### src/rtl/rx_sample_sched_pkg.sv
// Shared constants, FSM encoding and width helper for the rx sample scheduler.
package rx_sample_sched_pkg;

    localparam logic [1:0] WORD_I = 2'd0;
    localparam logic [1:0] WORD_Q = 2'd1;
    localparam logic [1:0] WORD_X = 2'd2;

    typedef enum logic [2:0] {
        ST_IDLE  = 3'd0,
        ST_RD_I  = 3'd1,
        ST_RD_Q  = 3'd2,
        ST_RD_X  = 3'd3,
        ST_FRAME = 3'd4
    } state_e;

    function automatic int unsigned clog2(input int unsigned value);
        int unsigned r;
        r = 0;
        for (int unsigned i = 0; i < 32; i++) begin
            if ((64'd1 << i) < 64'(value)) r = i + 1;
        end
        return r;
    endfunction

endpackage

### src/rtl/rx_sample_sched_rr_pick.sv
// Round-robin first-set finder: lowest set pend bit at or after ptr, wrapping.
module rx_sample_sched_rr_pick
    import rx_sample_sched_pkg::*;
#(
    parameter int unsigned N = 4,
    parameter int unsigned W = 2
) (
    input  logic [N-1:0] pend,
    input  logic [W-1:0] ptr,
    output logic [W-1:0] idx_c,
    output logic         valid_c
);

    logic [N-1:0] rot;
    int unsigned  sum;

    always_comb begin
        rot     = N'({pend, pend} >> ptr);
        idx_c   = '0;
        valid_c = 1'b0;
        sum     = 0;
        for (int unsigned i = 0; i < N; i++) begin
            if (!valid_c && rot[i]) begin
                valid_c = 1'b1;
                sum     = 32'(ptr) + i;
                if (sum >= N) sum = sum - N;
                idx_c   = W'(sum);
            end
        end
    end

endmodule

### src/rtl/rx_sample_sched.sv
// Round-robin readout scheduler: moves I/Q/MSB words of each channel sample
// into a ping-pong sample RAM and flags frame completion.
module rx_sample_sched
    import rx_sample_sched_pkg::*;
#(
    parameter  int unsigned NRX    = 4,
    parameter  int unsigned NSAMPS = 256,
    localparam int unsigned CH_W   = (clog2(NRX) < 1) ? 1 : clog2(NRX),
    localparam int unsigned SAMP_W = clog2(NSAMPS),
    localparam int unsigned ADDR_W = 1 + CH_W + SAMP_W + 2
) (
    input  logic              adc_clk,
    input  logic              reset_n,
    input  logic              enable,
    input  logic [NRX-1:0]    rx_avail,
    input  logic [15:0]       rx_din,
    output logic [CH_W-1:0]   rx_sel,
    output logic              rd_getI,
    output logic              rd_getQ,
    output logic              wr_en,
    output logic [ADDR_W-1:0] wr_addr,
    output logic [15:0]       wr_data,
    output logic              frame_done,
    output logic              frame_bank,
    output logic [NRX-1:0]    ovfl,
    input  logic              ovfl_clr
);

    localparam int unsigned      CNT_W    = SAMP_W + 1;
    localparam logic [CNT_W-1:0] CNT_FULL = CNT_W'(NSAMPS);

    state_e            state, state_n;
    logic [NRX-1:0]    pend, pend_n, pend_clr;
    logic [NRX-1:0]    ovfl_n, ovfl_set;
    logic [CNT_W-1:0]  cnt   [NRX];
    logic [CNT_W-1:0]  cnt_n [NRX];
    logic              bank, bank_n;
    logic [CH_W-1:0]   rr_ptr, rr_ptr_n;
    logic [CH_W-1:0]   rx_sel_n;
    logic              rd_geti_n, rd_getq_n, wr_en_n;
    logic [ADDR_W-1:0] wr_addr_n;
    logic [15:0]       wr_data_n;
    logic              frame_done_n, frame_bank_n;
    logic              clr_all, all_full;
    logic [CH_W-1:0]   pick_idx;
    logic              pick_valid;

    rx_sample_sched_rr_pick #(.N(NRX), .W(CH_W)) u_pick (
        .pend    (pend),
        .ptr     (rr_ptr),
        .idx_c   (pick_idx),
        .valid_c (pick_valid)
    );

    function automatic logic [CH_W-1:0] next_ch(input logic [CH_W-1:0] c);
        return (32'(c) + 1 >= NRX) ? '0 : CH_W'(32'(c) + 1);
    endfunction

    // Next-state and next-output logic.
    always_comb begin
        state_n      = state;
        pend_clr     = '0;
        ovfl_set     = '0;
        cnt_n        = cnt;
        bank_n       = bank;
        rr_ptr_n     = rr_ptr;
        rx_sel_n     = rx_sel;
        rd_geti_n    = 1'b0;
        rd_getq_n    = 1'b0;
        wr_en_n      = 1'b0;
        wr_addr_n    = wr_addr;
        wr_data_n    = wr_data;
        frame_done_n = 1'b0;
        frame_bank_n = frame_bank;
        clr_all      = 1'b0;
        all_full     = 1'b1;

        case (state)
            ST_IDLE: begin
                if (!enable) begin
                    clr_all  = 1'b1;
                    bank_n   = 1'b0;
                    rr_ptr_n = '0;
                    for (int unsigned c = 0; c < NRX; c++) cnt_n[c] = '0;
                end else if (pick_valid) begin
                    pend_clr[pick_idx] = 1'b1;
                    // A full channel drops the sample without a read burst.
                    if (cnt[pick_idx] == CNT_FULL) begin
                        ovfl_set[pick_idx] = 1'b1;
                        rr_ptr_n           = next_ch(pick_idx);
                    end else begin
                        rx_sel_n  = pick_idx;
                        rd_geti_n = 1'b1;
                        state_n   = ST_RD_I;
                    end
                end
            end
            ST_RD_I: begin
                wr_en_n   = 1'b1;
                wr_data_n = rx_din;
                wr_addr_n = {bank, rx_sel, cnt[rx_sel][SAMP_W-1:0], WORD_I};
                rd_getq_n = 1'b1;
                state_n   = ST_RD_Q;
            end
            ST_RD_Q: begin
                wr_en_n   = 1'b1;
                wr_data_n = rx_din;
                wr_addr_n = {bank, rx_sel, cnt[rx_sel][SAMP_W-1:0], WORD_Q};
                state_n   = ST_RD_X;
            end
            ST_RD_X: begin
                wr_en_n       = 1'b1;
                wr_data_n     = rx_din;
                wr_addr_n     = {bank, rx_sel, cnt[rx_sel][SAMP_W-1:0], WORD_X};
                cnt_n[rx_sel] = cnt[rx_sel] + CNT_W'(1);
                rr_ptr_n      = next_ch(rx_sel);
                for (int unsigned c = 0; c < NRX; c++) begin
                    if (cnt_n[c] != CNT_FULL) all_full = 1'b0;
                end
                if (all_full) begin
                    frame_done_n = 1'b1;
                    frame_bank_n = bank;
                    state_n      = ST_FRAME;
                end else begin
                    state_n = ST_IDLE;
                end
            end
            ST_FRAME: begin
                bank_n  = ~bank;
                for (int unsigned c = 0; c < NRX; c++) cnt_n[c] = '0;
                state_n = ST_IDLE;
            end
            default: state_n = ST_IDLE;
        endcase

        // A strobe landing on the pick cycle is a fresh sample, not an overrun.
        ovfl_set = ovfl_set | (rx_avail & pend & ~pend_clr & {NRX{~clr_all}});
        pend_n   = clr_all ? rx_avail : ((pend & ~pend_clr) | rx_avail);
        ovfl_n   = (ovfl & ~{NRX{ovfl_clr}}) | ovfl_set;
    end

    always_ff @(posedge adc_clk or negedge reset_n) begin
        if (!reset_n) begin
            state      <= ST_IDLE;
            pend       <= '0;
            for (int unsigned c = 0; c < NRX; c++) cnt[c] <= '0;
            bank       <= 1'b0;
            rr_ptr     <= '0;
            rx_sel     <= '0;
            rd_getI    <= 1'b0;
            rd_getQ    <= 1'b0;
            wr_en      <= 1'b0;
            wr_addr    <= '0;
            wr_data    <= '0;
            frame_done <= 1'b0;
            frame_bank <= 1'b0;
            ovfl       <= '0;
        end else begin
            state      <= state_n;
            pend       <= pend_n;
            cnt        <= cnt_n;
            bank       <= bank_n;
            rr_ptr     <= rr_ptr_n;
            rx_sel     <= rx_sel_n;
            rd_getI    <= rd_geti_n;
            rd_getQ    <= rd_getq_n;
            wr_en      <= wr_en_n;
            wr_addr    <= wr_addr_n;
            wr_data    <= wr_data_n;
            frame_done <= frame_done_n;
            frame_bank <= frame_bank_n;
            ovfl       <= ovfl_n;
        end
    end

endmodule

### config.mk
export PLATFORM = asap7
export DESIGN_NAME = rx_sample_sched
export DESIGN_NICKNAME = d
export VERILOG_FILES = /design/src/rtl/rx_sample_sched_pkg.sv /design/src/rtl/rx_sample_sched_rr_pick.sv /design/src/rtl/rx_sample_sched.sv
export SDC_FILE = /design/constraint.sdc
export NUM_CORES = 1
export LEC_CHECK = 0
export ABC_AREA = 1
export BUFFER_PORTS_ARGS = -buffer_cell BUFx2_ASAP7_75t_R
export CAP_MARGIN = 25
export CORE_ASPECT_RATIO = 0.9
export CORE_UTILIZATION = 30
export CORNER = BC
export CTS_CLUSTER_SIZE = 12
export DETAILED_ROUTE_END_ITERATION = 10
export PLACE_DENSITY = 0.46
export SLEW_MARGIN = 20
export SYNTH_ARGS = -nofsm -noshare
export SYNTH_HDL_FRONTEND = slang
export SYNTH_SLANG_ARGS = --single-unit
### constraint.sdc
# times in ps, capacitances in fF
create_clock -name adc_clk -period 350 [get_ports adc_clk]
set_input_delay 105 -clock adc_clk [delete_from_list [all_inputs] [get_ports adc_clk]]
set_output_delay 105 -clock adc_clk [all_outputs]
set_load 2 [all_outputs]
==> out/summary.txt <==
Status: finished, final reports clean
Ys Warns: 1
Die W: 20.5 microns
Yosys cell types: 37
Core area: 304 sq um
Syn Area/Cell: 0.127 sq um
Via density: 6.47
Final Hold Vio Count: 0
Gpl congestion: 0.561
Worst Path Required: 387 ps
# fillers: 1,525
Antenna-violating nets left: 0
IO Count: 64
Post CTS Setup Buffer Count: 0
I/O Buffers: 63
Final #Nets: 905
First-pass DRT Iterations: 3
Fin crit share: 96.8%
Slowest cell delay on critical path: 45 ps
FP Rows: 61
Synth Register Bits: 86
Wirelength, routed: 2190 microns
Post-DP Area: 104 sq um
Starting Density: 30.5%
Post-Syn Area: 92.7 sq um
CP Capture Type: flip-flop
Fraction of layout cells with a size suffix above 1: 20.8%
Clk pin slew, worst setup/hold paths: 22 ps
Drt wl/cell: 2.17 microns
Vias in the first global route: 5,826
Die area: 384 sq um
Core Util, Final: 34.8%
CP max FO: 12
CTS Sinks: 86
Sum Neg Setup Slack: 0 ps
Iter 0 DRT Violations: 112
Worst skew pair latency: 51 ps
Slew Limit Fails: 0
Dpl hpwl: 1690 microns
First-pass GRT wire length: 3310 microns
Crit path launch type: flip-flop
H-tree depth: 3
Num CTS Buffers: 9
Worst-margin pin slew: 137 ps
Max clock buf depth: 2
WP data arrival: 376 ps
Hold Path Class: flip-flop to flip-flop
Leakage power: 53.1 nW
Die height: 18.7 microns
Vias: 6,518
Sequential area share after synthesis: 35.2%
Clock skew: 4.54 ps
Max_slew headroom: 57.1%
Pwr dens: 24,400 mW/mm^2
Worst setup path class: flip-flop to flip-flop
Max rail drop VDD: 0.00568 V
Filler-free cell count of the finished design: 1,008
Final-report setup violation count: 0
# DRC: 0
Clock root buffer: BUFx4
Synthesis-to-finish area growth: 14.2%
Inst Count DP: 985
Unrepaired setup endpoints after global routing: false
WHS: 46.9 ps
Max Freq: 2.95 GHz
Slowest CP cell: DFFASRHQNx1
Post-CTS Hold Fix Bufs: 0
CTS tree: done
Largest net degree at the start of global routing: 39
Finished Cell Area: 106 sq um
Tmin final: 339 ps
GRT Overall Usage: 7.01%
Post-CTS sizing: 0
Max Cap Violations: 0
Crit-path cells: BUFx6f -> INVx3 -> OAI21x1 -> NAND2x2 -> INVx1 -> NOR2x2 -> NAND2x1 -> OAI21x1 -> NAND2x2 -> AOI21x1 -> NOR2x1 -> NAND2x1 -> INVx2 -> NAND3x1 -> OAI21x1 -> NAND2x2
Ant diodes: 0
Post-Syn Instances: 728
GRT overflow: 0
## layout make-up
| class | instances | area, sq um | share of cell area [%] |
|---|---|---|---|
| Multi-Input combinational cell | 476 | 51.1 | 48.3 |
| Sequential cell | 86 | 32.6 | 30.8 |
| Timing Repair Buffer | 88 | 7.01 | 6.63 |
| Inverter | 134 | 6.09 | 5.76 |
| Tie cell | 86 | 3.76 | 3.55 |
| Tap cell | 122 | 3.56 | 3.36 |
| Clock buffer | 11 | 1.22 | 1.16 |
| Clock inverter | 5 | 0.481 | 0.455 |
## critical path: cells and delay by family, from the launching register on
kind                   cells  cell delay, ps
AO/OA/AOI/OAI              4              57
AND/OR/NAND/NOR            8             122
flip-flops                 1              45
buffers and inverters      4              88
## state kept, by name, indices dropped and copies added (netlist names)
signal      flops
state           3
wr_data        16
rr_ptr          2
bank            1
ovfl            4
rd_getI         1
wr_addr        13
cnt            36
frame_done      1
frame_bank      1
wr_en           1
rx_sel          2
rd_getQ         1
pend            4
## synthesized netlist by cell type, drive strengths merged
library cell,count,area (sq um)
NOR3,8,1.41
OAI21,38,4.43
NOR2,137,12.5
XNOR2,1,0.160
AO32,2,0.233
OR2,4,0.350
AOI21,53,6.18
OA21,2,0.204
AND5,2,0.233
INV,134,6.09
TIEHI,1,0.0437
AND2,25,2.19
AND3,16,1.40
AND4,6,0.612
OR5,2,0.233
AOI22,5,0.729
AO22,34,4.46
DFFASRHQN,86,32.6
OR4,2,0.204
OAI22,10,1.46
AO21,40,3.50
NAND3,12,2.06
XOR2,12,1.94
BUF,31,2.93
NAND2,65,6.56
## cell families after synthesis
group / Yosys count / synth area share, %
AOI/OAI and AO/OA: 184 / 22.9
xor gates and xnor gates: 13 / 2.26
buffers and inverters: 165 / 9.73
DFF: 86 / 35.2
other: 1 / 0.0472
and+or+nand+nor: 279 / 29.9
## metal layers
| metal | wire length (microns) | share of wire (%) | up-vias | track usage [%] |
|---|---|---|---|---|
| M3 | 1020 | 46 | 248 | 13.5 |
| M6 | 0 | 0 | 0 | 0 |
| M5 | 42 | 1.9 | 0 | 1.35 |
| M7 | 0 | 0 | - | 0 |
| M4 | 125 | 5.7 | 46 | 2.00 |
| M2 | 1000 | 46 | 3683 | 17.3 |
| M1 | - | - | 2541 | - |
## metrics by stage
stage | setup slack [ps] | power, mW
global route | 2.10 | 2.70
floorplan | 54.9 | 2.09
detailed placement | 16.7 | 2.35
global placement | 19.2 | 2.36
CTS | 11.9 | 2.59
finish | 11.4 | 2.58
## power by group
| group | internal [mW] | switching [mW] | total (mW) |
|---|---|---|---|
| clock network | 0.0951 | 0.145 | 0.240 |
| registers | 0.496 | 0.128 | 0.624 |
| logic | 0.631 | 1.09 | 1.72 |
## final timing paths
| path | from | to | slack (ps) | depth (start not counted) |
|---|---|---|---|---|
| setup / recovery | rx_sel[1] | frame_bank | 11 | 16 |
| hold / removal | wr_addr[0] | wr_addr[0] | 47 | 2 |
| setup reg to reg | rx_sel[1] | frame_bank | 11 | 16 |
| hold reg to reg | wr_addr[0] | wr_addr[0] | 47 | 2 |
| max in group asynchronous | reset_n | wr_addr[3] | 213 | 2 |
| min in group asynchronous | reset_n | cnt[25] | 65 | 1 |
## cells in the final DEF, fill, tap and decap left out, drive strengths merged, types with 4 or more instances in the layout
master	count
AO21	40
AND3	16
DFFASRHQN	86
OR2	4
AO22	34
AOI22	5
XOR2	12
TIEHI	86
INV	139
AOI21	53
OAI22	10
BUF	99
NAND2	65
NOR3	8
AND4	6
NAND3	12
OAI21	38
NOR2	137
AND2	25
Note: power is estimated with default switching activity, not from simulation.
